File: src/rtl/reg_mode_cfg_ctrl_if.sv
// Addressed config bus between a host and the mode-register configuration front-end.
// Strobes are accepted in the cycle they are presented; reads answer one cycle later.
interface reg_mode_cfg_ctrl_if #(
    parameter int unsigned ADDR_WIDTH = 8,
    parameter int unsigned CFG_WIDTH  = 32
);
    logic                  cfg_write;
    logic                  cfg_read;
    logic [ADDR_WIDTH-1:0] cfg_addr;
    logic [CFG_WIDTH-1:0]  cfg_wdata;
    logic [CFG_WIDTH-1:0]  cfg_rdata;
    logic                  cfg_rvalid;

    modport master (
        output cfg_write,
        output cfg_read,
        output cfg_addr,
        output cfg_wdata,
        input  cfg_rdata,
        input  cfg_rvalid
    );

    modport slave (
        input  cfg_write,
        input  cfg_read,
        input  cfg_addr,
        input  cfg_wdata,
        output cfg_rdata,
        output cfg_rvalid
    );
endinterface

File: src/rtl/reg_mode_cfg_ctrl.sv
// Config front-end for a bank of mode-selectable data registers: holds per-slot mode/const,
// issues one-hot load pulses, gates clock enables with stall and serves one-cycle readback.
module reg_mode_cfg_ctrl #(
    parameter int unsigned NUM_REGS   = 4,
    parameter int unsigned DATA_WIDTH = 4,
    parameter int unsigned ADDR_WIDTH = 8,
    parameter int unsigned CFG_WIDTH  = 32
) (
    input  logic                           CLK,
    input  logic                           ASYNCRESETN,
    reg_mode_cfg_ctrl_if.slave             cfg,
    input  logic                           stall,
    input  logic [NUM_REGS*DATA_WIDTH-1:0] reg_value,
    output logic [NUM_REGS*2-1:0]          mode,
    output logic [NUM_REGS*DATA_WIDTH-1:0] const_,
    output logic [NUM_REGS-1:0]            clk_en,
    output logic [NUM_REGS-1:0]            config_we,
    output logic [DATA_WIDTH-1:0]          config_data
);

    logic [NUM_REGS*2-1:0]          mode_q, mode_d;
    logic [NUM_REGS*DATA_WIDTH-1:0] const_q, const_d;
    logic [NUM_REGS-1:0]            config_we_q, config_we_d;
    logic [DATA_WIDTH-1:0]          config_data_q, config_data_d;
    logic [CFG_WIDTH-1:0]           rdata_q, rdata_d;
    logic                           rvalid_q, rvalid_d;

    logic [NUM_REGS-1:0] slot_sel;
    logic                is_data;
    logic                rd_accept;
    logic                unused_wdata;

    // Slot i owns addresses 2i (CTRL) and 2i+1 (DATA); anything higher selects no slot.
    for (genvar g = 0; g < NUM_REGS; g++) begin : g_slot_dec
        localparam logic [ADDR_WIDTH-2:0] SlotAddr = (ADDR_WIDTH-1)'(g);
        assign slot_sel[g] = (cfg.cfg_addr[ADDR_WIDTH-1:1] == SlotAddr);
    end

    assign is_data      = cfg.cfg_addr[0];
    assign unused_wdata = ^cfg.cfg_wdata;

    always_comb begin
        mode_d        = mode_q;
        const_d       = const_q;
        config_we_d   = '0;
        config_data_d = config_data_q;
        // A write wins a collision; the read is silently dropped.
        rd_accept     = cfg.cfg_read & ~cfg.cfg_write;
        rvalid_d      = rd_accept;
        rdata_d       = '0;

        if (cfg.cfg_write && is_data && (|slot_sel)) begin
            config_we_d   = slot_sel;
            config_data_d = cfg.cfg_wdata[DATA_WIDTH-1:0];
        end

        for (int i = 0; i < NUM_REGS; i++) begin
            if (slot_sel[i]) begin
                if (cfg.cfg_write && !is_data) begin
                    mode_d[i*2 +: 2]                   = cfg.cfg_wdata[1:0];
                    const_d[i*DATA_WIDTH +: DATA_WIDTH] = cfg.cfg_wdata[DATA_WIDTH+7:8];
                end
                if (rd_accept) begin
                    if (is_data) begin
                        rdata_d[DATA_WIDTH-1:0] = reg_value[i*DATA_WIDTH +: DATA_WIDTH];
                    end else begin
                        rdata_d[1:0]            = mode_q[i*2 +: 2];
                        rdata_d[DATA_WIDTH+7:8] = const_q[i*DATA_WIDTH +: DATA_WIDTH];
                    end
                end
            end
        end
    end

    always_ff @(posedge CLK or negedge ASYNCRESETN) begin
        if (!ASYNCRESETN) begin
            mode_q        <= '0;
            const_q       <= '0;
            config_we_q   <= '0;
            config_data_q <= '0;
            rdata_q       <= '0;
            rvalid_q      <= 1'b0;
        end else begin
            mode_q        <= mode_d;
            const_q       <= const_d;
            config_we_q   <= config_we_d;
            config_data_q <= config_data_d;
            rdata_q       <= rdata_d;
            rvalid_q      <= rvalid_d;
        end
    end

    assign mode           = mode_q;
    assign const_         = const_q;
    assign config_we      = config_we_q;
    assign config_data    = config_data_q;
    assign clk_en         = {NUM_REGS{~stall}};
    assign cfg.cfg_rdata  = rdata_q;
    assign cfg.cfg_rvalid = rvalid_q;

endmodule

File: src/flat_wrapper.sv
// flat-port wrapper written by rule: the top's interface ports become plain ports
module reg_mode_cfg_ctrl_flat 
#(
    parameter int unsigned NUM_REGS   = 4,
    parameter int unsigned DATA_WIDTH = 4,
    parameter int unsigned ADDR_WIDTH = 8,
    parameter int unsigned CFG_WIDTH  = 32
)
  (CLK, ASYNCRESETN, stall, reg_value, mode, const_, clk_en, config_we, config_data, cfg_cfg_write, cfg_cfg_read, cfg_cfg_addr, cfg_cfg_wdata, cfg_cfg_rdata, cfg_cfg_rvalid);
  reg_mode_cfg_ctrl_if #(.ADDR_WIDTH(ADDR_WIDTH), .CFG_WIDTH(CFG_WIDTH)) cfg_i ();
  input  logic CLK;
  input  logic ASYNCRESETN;
  input  logic stall;
  input  logic [NUM_REGS*DATA_WIDTH-1:0] reg_value;
  output logic [NUM_REGS*2-1:0] mode;
  output logic [NUM_REGS*DATA_WIDTH-1:0] const_;
  output logic [NUM_REGS-1:0] clk_en;
  output logic [NUM_REGS-1:0] config_we;
  output logic [DATA_WIDTH-1:0] config_data;
  input wire logic [$bits(cfg_i.cfg_write)-1:0] cfg_cfg_write;
  input wire logic [$bits(cfg_i.cfg_read)-1:0] cfg_cfg_read;
  input wire logic [$bits(cfg_i.cfg_addr)-1:0] cfg_cfg_addr;
  input wire logic [$bits(cfg_i.cfg_wdata)-1:0] cfg_cfg_wdata;
  output wire logic [$bits(cfg_i.cfg_rdata)-1:0] cfg_cfg_rdata;
  output wire logic [$bits(cfg_i.cfg_rvalid)-1:0] cfg_cfg_rvalid;
  assign cfg_i.cfg_write = cfg_cfg_write;
  assign cfg_i.cfg_read = cfg_cfg_read;
  assign cfg_i.cfg_addr = cfg_cfg_addr;
  assign cfg_i.cfg_wdata = cfg_cfg_wdata;
  assign cfg_cfg_rdata = cfg_i.cfg_rdata;
  assign cfg_cfg_rvalid = cfg_i.cfg_rvalid;
  reg_mode_cfg_ctrl #(.NUM_REGS(NUM_REGS), .DATA_WIDTH(DATA_WIDTH), .ADDR_WIDTH(ADDR_WIDTH), .CFG_WIDTH(CFG_WIDTH)) u_core (.CLK(CLK), .ASYNCRESETN(ASYNCRESETN), .cfg(cfg_i), .stall(stall), .reg_value(reg_value), .mode(mode), .const_(const_), .clk_en(clk_en), .config_we(config_we), .config_data(config_data));
endmodule
File: config.mk
export PLATFORM = ihp-sg13g2
export DESIGN_NAME = reg_mode_cfg_ctrl_flat
export DESIGN_NICKNAME = d
export VERILOG_FILES = /design/src/rtl/reg_mode_cfg_ctrl_if.sv /design/src/rtl/reg_mode_cfg_ctrl.sv /design/src/flat_wrapper.sv
export SDC_FILE = /design/constraint.sdc
export NUM_CORES = 1
export LEC_CHECK = 0
export ABC_AREA = 1
export BUFFER_PORTS_ARGS = -buffer_cell sg13g2_buf_2
export CORE_MARGIN = 22
export CORE_UTILIZATION = 40
export CTS_CLUSTER_SIZE = 8
export DETAILED_ROUTE_END_ITERATION = 12
export PLACE_DENSITY = 0.77
export SYNTH_ARGS = -nofsm -noshare
export SYNTH_HDL_FRONTEND = slang
export SYNTH_SLANG_ARGS = --single-unit
File: constraint.sdc
create_clock -name CLK -period 1.2 [get_ports CLK]
set_clock_uncertainty 0.15 [all_clocks]
set_input_delay 0.24 -clock CLK [delete_from_list [all_inputs] [get_ports CLK]]
set_output_delay 0.24 -clock CLK [all_outputs]
set_load 0.05 [all_outputs]
### Word-level counts from Yosys, hierarchy flattened

Cells that the tools add are included.
Widths: inputs -> output; s select.

* add/sub/neg operators: 0
* $mul: 0
* div/mod/pow operators: 0
* $lt $le $gt $ge: 0
* equality and inequality tests: 3
* shift operators: 0
* mux-type cells: 29
* bitwise logic cells: 3
* reductions and logical operators: 10

Operators by type and width (number)
* $mux 4: 21
* $mux 2: 8
* $eq 7x2->1 const B: 2
* $reduce_and 2->1: 4
* $eq 7x1->1 const B: 1
* $logic_not 7->1: 1
* $reduce_or 4->1: 1
* $logic_and 1x1->1: 3
* $not 1->1: 2
* $and 1x1->1: 1
* $logic_not 1->1: 1

* register bits after elaboration: 41
* latch bits: 0
* bits in writable memories: 0
* bits in read-only memories: 0
* input port bits: 61
* output and inout bits: 69
* logic and storage cells: 57
* memories: 0

### Depth between registers and ports, before layout

Gate-level depths: netlist of the first run.

* depth in word-level cells: 13
* mapped depth: 9
* depth with buffers taken out: 9

### Worst setup path after synthesis of the first run

No wires, ideal clock.

* path type: input-to-reg
* from: input port cfg_cfg_addr[6]
* to: register u_core.mode_q[4], in the netlist u_core.mode[4]
* setup time: 123 ps
* arrival time: 875 ps
* required time: 927 ps
* path slack: 52 ps
* stages on the path: 7
* path buffers: 1
* path through: nor3_2 > nand2_1 > nor2_2 > nand2_2 > buf_4 > nand2_1 > o21ai_1

* longest elaborated chain between the ends: 2

Ends and longest elaborated chain
* from (decl): RTL line flat_wrapper.sv:22 `input wire logic [$bits(cfg_i.cfg_addr)-1:0] cfg_cfg_addr;`
* $eq 7x2->1: RTL line reg_mode_cfg_ctrl.sv:36 `assign slot_sel[g] = (cfg.cfg_addr[ADDR_WIDTH-1:1] == SlotAddr);`
* $reduce_and 2->1 (no source line)
* to (signal assigned): RTL line reg_mode_cfg_ctrl.sv:84 `mode_q <= mode_d;`
* to (decl): RTL line reg_mode_cfg_ctrl.sv:21 `logic [NUM_REGS*2-1:0] mode_q, mode_d;`

Every way passes these cells.
A chain may end at the register's enable or synchronous reset.

### Worst setup path after layout of the first run

* from: input port cfg_cfg_addr[6]
* to: register u_core.rdata_q[1], in the netlist u_core.cfg.cfg_rdata[1]

* longest elaborated chain between the ends: 8
* elaborated cells between the ends (all ways): 11
* classes of those cells: eq/ne: 3; mux: 7; reduce/logical: 1

Ends and longest elaborated chain
* $logic_not 7->1: RTL line reg_mode_cfg_ctrl.sv:36
* $mux 4: RTL line reg_mode_cfg_ctrl.sv:58 `if (slot_sel[i]) begin`
* $mux 4: RTL line reg_mode_cfg_ctrl.sv:63 `if (rd_accept) begin`
* $mux 4: RTL line reg_mode_cfg_ctrl.sv:58
* $mux 4: RTL line reg_mode_cfg_ctrl.sv:63
* $mux 4: RTL line reg_mode_cfg_ctrl.sv:58
* $mux 4: RTL line reg_mode_cfg_ctrl.sv:63
* $mux 4 *: RTL line reg_mode_cfg_ctrl.sv:58
* via u_core.rdata_d[1]: RTL line reg_mode_cfg_ctrl.sv:25 `logic [CFG_WIDTH-1:0] rdata_q, rdata_d;`
* to (signal assigned): RTL line reg_mode_cfg_ctrl.sv:88 `rdata_q <= rdata_d;`
* to (decl): RTL line reg_mode_cfg_ctrl.sv:25

The timed path passes the listed nets; every way through them passes the cells marked *.

==> metrics.yaml, run 1 <==
synth:
  synth_warnings: 1
  yosys.area.top_type: "dfrbpq_1"
  seq_area_frac_synth_pct: 56.5
  synth_flop_cell: "dfrbpq_1"
  synth_cell_types: 21
  synth_common_cells: "42 x nand2_1, 41 x dfrbpq_1, 28 x buf_1, 28 x o21ai_1, 14 x inv_1"
  syn_inst: 222
  syn_area_mm2: 0.00356
  yosysMostFrequentCell: "nand2_1"
  avgSynthCellArea_um2: 16.0
  netlist.area_leader.share_pct: 56.5
  synth_area_leaders: "dfrbpq_1 56%, nand2_1 8.6%, o21ai_1 7.1%, buf_1 5.7%, a22oi_1 3.7%"
  ys_ff_latch: 41
die:
  die_h_um: 138
  coreArea_mm2: 0.00853
  rows: 24
  die-width_um: 138
  fp.dieArea_mm2: 0.0191
  nWellTaps: 0
  initial_core_util_pct: 41.7
  ios: 130
place:
  placed_cell_area_mm2: 0.00458
  place_hpwl_um: 7520
  dp_cells: 336
  place_congestion: 0.582
  numPortBuffers: 81
  place_ws_ns: -0.102
clocking:
  cts_inserted_buffers: 9
  ctsResizeCount: 0
  postCtsSetupRepairBufs: 0
  ctsHoldBuffers: 0
  clk_latency_ns: 0.22
  htree_levels: 3
  cts_tree: "done"
  clockRootBuffer: "buf_4"
  clk_path_buf_depth: 2
  clk_pin_slew_worst_paths_ns: 0.04
  cts.sinks: 41
detailed_routing:
  routed_via_density: 4.99
  routedWlPerCell_um: 25.4
  wl_um: 8930
  vias: 1758
  dr.first_iter.drc_count: 94
  drc: 0
  final_antenna_net_count: 0
  dr.pass1.iters: 5
worst_setup_path:
  critPathMaxStageDelay_ns: 0.14
  crit_chain: "buf_2, nor3_2, nand2_1, nor2_2, inv_1, nor2_1, nor2_1, nand2_1, nand2_1, nand2_1"
  cp_num_buf_inv: 2
  critical_path_required_ns: 1.16
  critPathMaxFanout: 4
  cp_top_family: "simple AND/OR/NAND/NOR gates"
  crit_top_cell: "nand2_1"
  start_kind: "input port"
  cpMaxStageDelayCell: "nor2_2"
  crit_type: "input port to flip-flop"
  crit_arrival_ns: 1.03
  end_kind: "flip-flop"
cells_and_area:
  stdcell_count: 352
  drive_gt1_share_pct: 33.2
  diodes: 0
  nets: 408
  fillers: 488
  fin_area_mm2: 0.00475
  area_growth_pct: 33.4
run:
  maxCapViolations: 0
grt:
  grt_pass1_vias: 1831
  antenna_found_initial: 0
  grt_max_degree: 9
  grt_remaining_overflow: 0
  grt_use_total_pct: 6.36
  grt_pass1_wl_um: 13100
timing:
  drv_fanout: 0
  setup_viol: 0
  worst_pin_slew_ns: 0.212
  fmax_mhz: 938
  slew_headroom_pct: 91.5
  hold_violations: 0
  finalCriticalPeriod_ns: 1.07
  min_period_over_period_pct: 88.8
  final.setup.worst_slack_ns: 0.134
  finalSetupTns_ns: 0
  slew_viol_final: 0
  rsz0062_at_grt: "false"
power_and_ir_drop:
  p_sw_share_pct: 20.8
  internal_power_mw: 2.31
  switching_power_mw: 0.607
  clkPwrFrac_pct: 20.4
  power_density_mw_per_mm2: 615
  power_frac_seq_pct: 66.5
  p_comb_share_pct: 13.1
  max-vdd-ir-drop_v: 0.00515
  p_leak_nw: 261
  finalPower_mw: 2.92
status:
  status: "completed"
worst_hold_path:
  hp-class: "input port to flip-flop"
per-stage QoR:
step                      utilization (%)  hold WS [ns]
after floorplan                         -         0.187
after global placement               53.6         0.128
after detailed placement             53.6         0.140
after CTS                            55.6        0.0520
after global routing                 55.6        0.0423
final                                55.6        0.0629
cells by family after synthesis:
group	count (synthesis)	share of synthesized area, %
AOI/OAI and AO/OA	50	13.3
DFF	41	56.5
buffers and inverters	46	9.33
muxes	2	1.02
and+or+nand+nor	82	19.6
other	1	0.204
metal layers:
layer	wire, um	up-vias	global-route usage (%)
Metal1	-	974	-
Metal2	4820	764	15.8
Metal3	4040	18	10.3
Metal4	68	2	0
Metal5	7	-	0
power by group through the flow:
| stage | Sequential [mW] | Combinational [mW] | Clock [mW] |
|---|---|---|---|
| floorplan | 2.05 | 0.157 | 0 |
| global placement | 1.96 | 0.375 | 0 |
| detailed placement | 1.97 | 0.381 | 0 |
| CTS | 1.94 | 0.382 | 0.614 |
| global route | 1.94 | 0.408 | 0.664 |
| finish | 1.94 | 0.382 | 0.597 |
path summary, 6_finish.rpt:
| check | startpoint | cells after the start | endpoint | slack (ns) |
|---|---|---|---|---|
| setup / recovery | cfg_cfg_addr[6] | 10 | u_core.cfg.cfg_rdata[1]$_DFF_PN0_ | 0.13 |
| hold / removal | cfg_cfg_wdata[3] | 2 | u_core.config_data[3]$_DFFE_PN0P_ | 0.06 |
| setup reg to reg | u_core.mode[3]$_DFFE_PN0P_ | 7 | u_core.cfg.cfg_rdata[1]$_DFF_PN0_ | 0.29 |
| hold reg to reg | u_core.config_data[0]$_DFFE_PN0P_ | 2 | u_core.config_data[0]$_DFFE_PN0P_ | 0.15 |
| max in group asynchronous | ASYNCRESETN | 2 | u_core.const_[9]$_DFFE_PN0P_ | 0.52 |
| min in group asynchronous | ASYNCRESETN | 1 | u_core.const_[3]$_DFFE_PN0P_ | 0.10 |
final cells by class:
type	instances	area, um2	area share, %
clock inverter	7	38.1	0.803
tie	24	174	3.67
sequential	41	2010	42.3
multi-input combinational	134	1210	25.5
inverter	14	76.2	1.61
clock buffer	9	131	2.75
timing repair buffer	123	1110	23.4
placed cells by master, fill, tap and decap left out, types with 7 or more instances in the layout:
cell type / count
a21oi_1: 10
a22oi_1: 12
and2_1: 7
buf_1: 27
buf_2: 90
buf_4: 14
dfrbpq_1: 41
inv_1: 21
nand2_1: 42
nor2_1: 9
o21ai_1: 28
tielo: 24
state kept, by name, indices dropped and copies added, names as in the netlist:
signal	cells
u_core.const_	16
u_core.config_we	4
u_core.cfg.cfg_rdata	8
u_core.mode	8
u_core.cfg.cfg_rvalid	1
u_core.config_data	4
Power figures use the tool's default switching activity.
==> inputs of run 2 (changes only) <==
CELL_PAD_IN_SITES_DETAIL_PLACEMENT = 1   (was unset)
CELL_PAD_IN_SITES_GLOBAL_PLACEMENT = 1   (was unset)
CORE_UTILIZATION = 34   (was 40)
CTS_BUF_LIST = sg13g2_buf_4 sg13g2_buf_8   (was unset)
PLACE_DENSITY = 0.86   (was 0.77)
==> metrics.yaml, run 2 (same netlist as run 1, synthesis figures left out) <==
die:
  coreArea_mm2: 0.0100  # +17%
  initial_core_util_pct: 35.6  # -6.1 points
  ios: 130  # unchanged
  nWellTaps: 0  # unchanged
  fp.dieArea_mm2: 0.0214  # +12%
  die_h_um: 146  # +5.8%
  die-width_um: 146  # +5.8%
  rows: 26  # +8.3%
detailed_routing:
  dr.pass1.iters: 4  # -1
  routedWlPerCell_um: 28.3  # +12%
  final_antenna_net_count: 0  # unchanged
  topRoutingLayerUsed: "Metal4"
  drc: 0  # unchanged
  dr.first_iter.drc_count: 102  # +8.5%
  routed_via_density: 5.17  # +3.4%
  wl_um: 9930  # +11%
  route.metal3.wl_um: 4080  # +0.99%
  wl_metal2_um: 5680  # +18%
  dr_wl_metal4_um: 175  # +160%
  vias: 1813  # +3.1%
power_and_ir_drop:
  p_sw_share_pct: 21.2  # +0.39 points
  switching_power_mw: 0.621  # +2.3%
  power_frac_seq_pct: 66.2  # -0.3 points
  p_comb_share_pct: 13.0  # about the same
  p_leak_nw: 314  # +20%
  internal_power_mw: 2.31  # about the same
  power_density_mw_per_mm2: 618  # +0.44%
  max-vdd-ir-drop_v: 0.00542  # +5.2%
  clkPwrFrac_pct: 20.8  # +0.4 points
clocking:
  htree_levels: 3  # unchanged
  postCtsSetupRepairBufs: 0  # unchanged
  clk_pin_slew_worst_paths_ns: 0.04  # about the same
  clk_latency_ns: 0.23  # about the same
  ctsResizeCount: 0  # unchanged
  clockRootBuffer: "buf_4"
  cts_tree: "done"
  ctsHoldBuffers: 0  # unchanged
  clk_path_buf_depth: 2  # unchanged
  cts_inserted_buffers: 9  # unchanged
  cts.sinks: 41  # unchanged
timing:
  min_period_over_period_pct: 93.3  # +4.4 points
  drv_fanout: 0  # unchanged
  hold_violations: 0  # unchanged
  slew_headroom_pct: 89.1  # -2.5 points
  worst_pin_slew_ns: 0.274  # +0.0616 ns
  fmax_mhz: 893  # -4.8%
  finalCriticalPeriod_ns: 1.12  # +0.0533 ns
  finalSetupTns_ns: 0  # unchanged
  setup_viol: 0  # unchanged
  slew_viol_final: 0  # unchanged
  rsz0062_at_grt: "false"
worst_setup_path:
  cp_num_buf_inv: 3  # +1
  cp.depth: 8  # -2
  reg2reg_slack_ns: 0.23  # -0.06 ns
  cpMaxStageDelayCell: "nand2_1"
  crit_top_cell: "buf_2"
  cp_top_family: "simple AND/OR/NAND/NOR gates"
  critPathMaxFanout: 6  # +2
  crit_arrival_ns: 1.06  # +0.03 ns
  critical_path_required_ns: 1.14  # -0.02 ns
  crit_chain: "buf_2, nor3_2, nand2_1, nor2_2, buf_2, nand2_2, buf_4, o21ai_1"
  crit_type: "input port to flip-flop"
  critPathMaxStageDelay_ns: 0.14  # about the same
  start_kind: "input port"
  end_kind: "flip-flop"
  reg2reg_depth: 7  # unchanged
cells_and_area:
  largest_register_ff_count: 16  # unchanged
  diodes: 0  # unchanged
  stdcell_count: 351  # -0.28%
  final_common_cell: "buf_2"
  fillers: 733  # +50%
  mostFrequentLayoutCells: "93 x buf_2, 42 x nand2_1, 41 x dfrbpq_1, 28 x o21ai_1, 24 x tielo"
  nets: 407  # -0.25%
  utilization_pct: 47.4  # -8.2 points
  seq_area_mm2: 0.00201  # unchanged
  multi_input_area_mm2: 0.00121  # unchanged
  drive_gt1_share_pct: 34.2  # +0.95 points
  area_growth_pct: 33.4  # about the same
place:
  dp_cells: 335  # -0.30%
  place_hpwl_um: 8340  # +11%
  place_congestion: 0.557  # -4.3%
  numPortBuffers: 81  # unchanged
grt:
  grt_pass1_wl_um: 14500  # +11%
  antenna_found_initial: 0  # unchanged
  grt_pass1_vias: 1893  # +3.4%
  grt_max_degree: 9  # unchanged
  grt_remaining_overflow: 0  # unchanged
  grt_use_total_pct: 6.42  # +0.056 points
worst_hold_path:
  hp-class: "input port to flip-flop"
  hold_depth: 2  # unchanged
run:
  maxCapViolations: 0  # unchanged
status:
  status: "completed"
==> run 2: worst register-to-register path: stages, from the launching register on <==
cell and delay, ns:
dfrbpq_1 0.20, nor2b_1 0.11, a21oi_1 0.05, nor3_1 0.12, nor2_1 0.07, nand2_1 0.06
nand2_1 0.06, nand2_1 0.03
==> run 2: final cells by class <==
cell class                      instances  share of cell area [%]
Sequential cell                        41                    42.3
Multi-Input combinational cell        134                    25.5
Timing Repair Buffer                  122                    23.3
Tie cell                               24                    3.67
Clock buffer                            9                    2.75
Inverter                               14                    1.61
Clock inverter                          7                   0.803
==> run 2: final timing paths <==
path	startpoint	to
worst min-delay path	cfg_cfg_wdata[3]	u_core.config_data[3]$_DFFE_PN0P_
worst min register to register	u_core.config_data[0]$_DFFE_PN0P_	u_core.config_data[0]$_DFFE_PN0P_
min in group asynchronous	ASYNCRESETN	u_core.const_[11]$_DFFE_PN0P_
worst max register to register	u_core.mode[3]$_DFFE_PN0P_	u_core.cfg.cfg_rdata[1]$_DFF_PN0_
max in group asynchronous	ASYNCRESETN	u_core.const_[13]$_DFFE_PN0P_
worst max-delay path	cfg_cfg_addr[6]	u_core.const_[15]$_DFFE_PN0P_
==> run 2: power groups by stage <==
stage	Sequential, mW	Combinational, mW	Clock [mW]
2_1_floorplan	2.05	0.157	0
4_1_cts	1.94	0.380	0.634
3_3_place_gp	1.97	0.371	0
3_5_place_dp	1.97	0.379	0
5_1_grt	1.95	0.407	0.691
6_report	1.94	0.380	0.610
==> run 2: metrics by stage <==
step | power (mW) | hold WS [ns] | worst slack (ns) | instance area, um2
2_1_floorplan | 2.21 | 0.187 | 0.0521 | 3720
5_1_grt | 3.04 | 0.0194 | 0.0326 | 4740
3_5_place_dp | 2.35 | 0.131 | -0.145 | 4580
4_1_cts | 2.96 | 0.0396 | 0.0967 | 4740
6_report | 2.93 | 0.0547 | 0.0805 | 4740
3_3_place_gp | 2.34 | 0.129 | -0.0861 | 4580
==> run 2: layer usage <==
layer,up-vias,track usage (%)
Metal5,-,0
Metal4,0,0
Metal3,31,9.45
Metal2,814,17.2
Metal1,968,-
==> inputs of run 3 (changes only) <==
ABC_AREA = unset   (was 1)
CORE_UTILIZATION = 35   (was 34)
PLACE_DENSITY = 0.85   (was 0.86)
==> metrics.yaml, run 3 <==
synth:
  syn_inst: 157  # -29%
  synth-xor-area-share_pct: 0  # unchanged
  yosysMostFrequentCell: "dfrbpq_1"
  yosys.area.top_type: "dfrbpq_1"
  synth_mux_area_share_pct: 24.8  # +24 points
  seq_area_frac_synth_pct: 56.6  # +0.11 points
  syn_area_mm2: 0.00355  # -0.20%
  synth_compound_area_share_pct: 1.73  # -12 points
  netlist.area_leader.share_pct: 56.6  # +0.11 points
  avgSynthCellArea_um2: 22.6  # +41%
  ys_ff_latch: 41  # unchanged
  synthSimpleGateAreaFrac_pct: 9.30  # -10 points
  synth_cell_types: 18  # -14%
  synth_area_leaders: "dfrbpq_1 57%, mux2_1 18%, buf_1 6.7%, mux4_1 6.4%, nor4_2 1.8%"
  synth_flop_cell: "dfrbpq_1"
  synth_comb_area_leader: "multiplexers"
  synth_warnings: 1  # unchanged
  synth_common_cells: "41 x dfrbpq_1, 36 x mux2_1, 33 x buf_1, 6 x mux4_1, 6 x nor2_1"
grt:
  grt_remaining_overflow: 0  # unchanged
  grt_use_total_pct: 5.77  # -0.65 points
  grt_pass1_vias: 1688  # -11%
  grt_pass1_wl_um: 12700  # -12%
  antenna_found_initial: 0  # unchanged
  grt_max_degree: 9  # unchanged
detailed_routing:
  routedWlPerCell_um: 31.0  # +9.4%
  final_antenna_net_count: 0  # unchanged
  vias: 1455  # -20%
  dr.pass1.iters: 4  # unchanged
  drc: 0  # unchanged
  routed_via_density: 5.12  # -0.81%
  dr.first_iter.drc_count: 67  # -34%
  wl_um: 8790  # -11%
status:
  status: "completed"
die:
  die-width_um: 145  # -1.1%
  rows: 26  # unchanged
  ios: 130  # unchanged
  die_h_um: 145  # -1.1%
  initial_core_util_pct: 36.0  # +0.44 points
  fp.dieArea_mm2: 0.0209  # -2.1%
  coreArea_mm2: 0.00986  # -1.4%
  nWellTaps: 0  # unchanged
clocking:
  htree_levels: 3  # unchanged
  ctsResizeCount: 0  # unchanged
  clockRootBuffer: "buf_4"
  cts.sinks: 41  # unchanged
  clk_pin_slew_worst_paths_ns: 0.04  # about the same
  ctsHoldBuffers: 0  # unchanged
  clk_latency_ns: 0.24  # about the same
  postCtsSetupRepairBufs: 0  # unchanged
  cts_inserted_buffers: 9  # unchanged
  clk_path_buf_depth: 2  # unchanged
  cts_tree: "done"
timing:
  hold_violations: 0  # unchanged
  worst_pin_slew_ns: 0.184  # -0.0900 ns
  slew_headroom_pct: 92.7  # +3.6 points
  min_period_over_period_pct: 92.2  # -1.1 points
  slew_viol_final: 0  # unchanged
  finalCriticalPeriod_ns: 1.11  # -0.0129 ns
  drv_fanout: 0  # unchanged
  final.setup.worst_slack_ns: 0.0934  # +0.0129 ns
  rsz0062_at_grt: "false"
  fmax_mhz: 904  # +1.2%
  finalSetupTns_ns: 0  # unchanged
  setup_viol: 0  # unchanged
cells_and_area:
  area_growth_pct: 34.1
  largest_register_ff_count: 16  # unchanged
  mostFrequentLayoutCells: "88 x buf_2, 41 x dfrbpq_1, 36 x mux2_1, 26 x buf_1, 24 x tielo"
  nets: 340  # -16%
  diodes: 0  # unchanged
  drive_gt1_share_pct: 38.7  # +4.5 points
  final_common_cell: "buf_2"
worst_hold_path:
  hold_start: "cfg_cfg_read"
  hp-class: "input port to flip-flop"
power_and_ir_drop:
  power_density_mw_per_mm2: 617  # -0.28%
  p_leak_nw: 321  # +2.3%
  max-vdd-ir-drop_v: 0.00355  # -34%
worst_setup_path:
  start_kind: "input port"
  startpoint: "cfg_cfg_addr[6]"
  critPathMaxFanout: 4  # -2
  critPathMaxStageDelay_ns: 0.17  # +0.03 ns
  crit_chain: "buf_2, nor3_2, nand3_1, buf_4, nor4_2, buf_2, mux2_1"
  rr_startpoint: "u_core.mode[6]$_DFFE_PN0P_"
  critical_path_required_ns: 1.17  # +0.03 ns
  crit_type: "input port to flip-flop"
  cpMaxStageDelayCell: "mux2_1"
  crit_arrival_ns: 1.07  # about the same
  crit_top_cell: "buf_2"
  end_kind: "flip-flop"
run:
  maxCapViolations: 0  # unchanged
place:
  place_congestion: 0.527  # -5.4%
  place_hpwl_um: 7530  # -9.7%
  place_ws_ns: -0.135  # +0.0101 ns
  numPortBuffers: 81  # unchanged
## run 3: changes by cell type in the layout (fill, tap and decap cells not counted), moves of 4 or more
cell and delta:
o21ai_1 -28, mux4_1 +6, buf_2 -5, inv_1 -10
nor2b_1 -5, nand2_2 -4, nand2_1 -42, a21oi_1 -8
and3_1 +4, mux2_1 +34, a22oi_1 -8
## run 3: per-layer routing
| layer | global-route usage (%) | share of wire (%) | wire [um] |
|---|---|---|---|
| Metal5 | 0 | 0 | 0 |
| Metal4 | 0 | 0.20 | 18 |
| Metal3 | 8.51 | 42 | 3660 |
| Metal2 | 15.4 | 58 | 5120 |
## run 3: path summary, 6_finish.rpt
check | to | slack (ns) | cells past startpoint
max reg2reg | u_core.cfg.cfg_rdata[0]$_DFF_PN0_ | 0.40 | 3
min reg2reg | u_core.config_data[0]$_DFFE_PN0P_ | 0.17 | 1
min in group asynchronous | u_core.config_data[1]$_DFFE_PN0P_ | 0.06 | 1
min | u_core.cfg.cfg_rvalid$_DFF_PN0_ | 0.04 | 2
max | u_core.const_[1]$_DFFE_PN0P_ | 0.09 | 7
max in group asynchronous | u_core.const_[10]$_DFFE_PN0P_ | 0.53 | 3
## run 3: logic make-up after synthesis
group,Yosys count
buf+inv,37
flops,41
compound gates,6
other cells,1
mux,42
simple gates,30
## run 3: power by group
group / total (mW) / internal, mW / switching, mW
clock network: 0.612 / 0.293 / 0.319
registers: 1.92 / 1.90 / 0.0201
logic: 0.400 / 0.140 / 0.260
## run 3: cell type report
| type | count | area [um2] |
|---|---|---|
| fillers | 661 | 5100 |
| flip-flops and latches | 41 | 2010 |
| multi-input cells | 78 | 1270 |
| repair buffers | 121 | 1120 |
| tie cells | 24 | 174 |
| clock buffers | 9 | 131 |
| clock inverters | 7 | 38.1 |
| inverters | 4 | 21.8 |
## run 3: through the flow
stage	power, mW	cells	utilization, %	hold WS (ns)	cell area (um2)
global placement	2.34	268	46.6	0.159	4590
detailed placement	2.35	268	46.6	0.161	4590
CTS	2.95	284	48.3	0.0270	4760
finish	2.94	284	48.3	0.0364	4760
floorplan	2.21	180	-	0.159	3720
global route	3.03	284	48.3	0.0213	4760
## run 3: worst max-delay path: cells and delay by family
family        cells  cell delay, ns
mux               1            0.17
buf+inv           3            0.33
simple gates      3            0.33
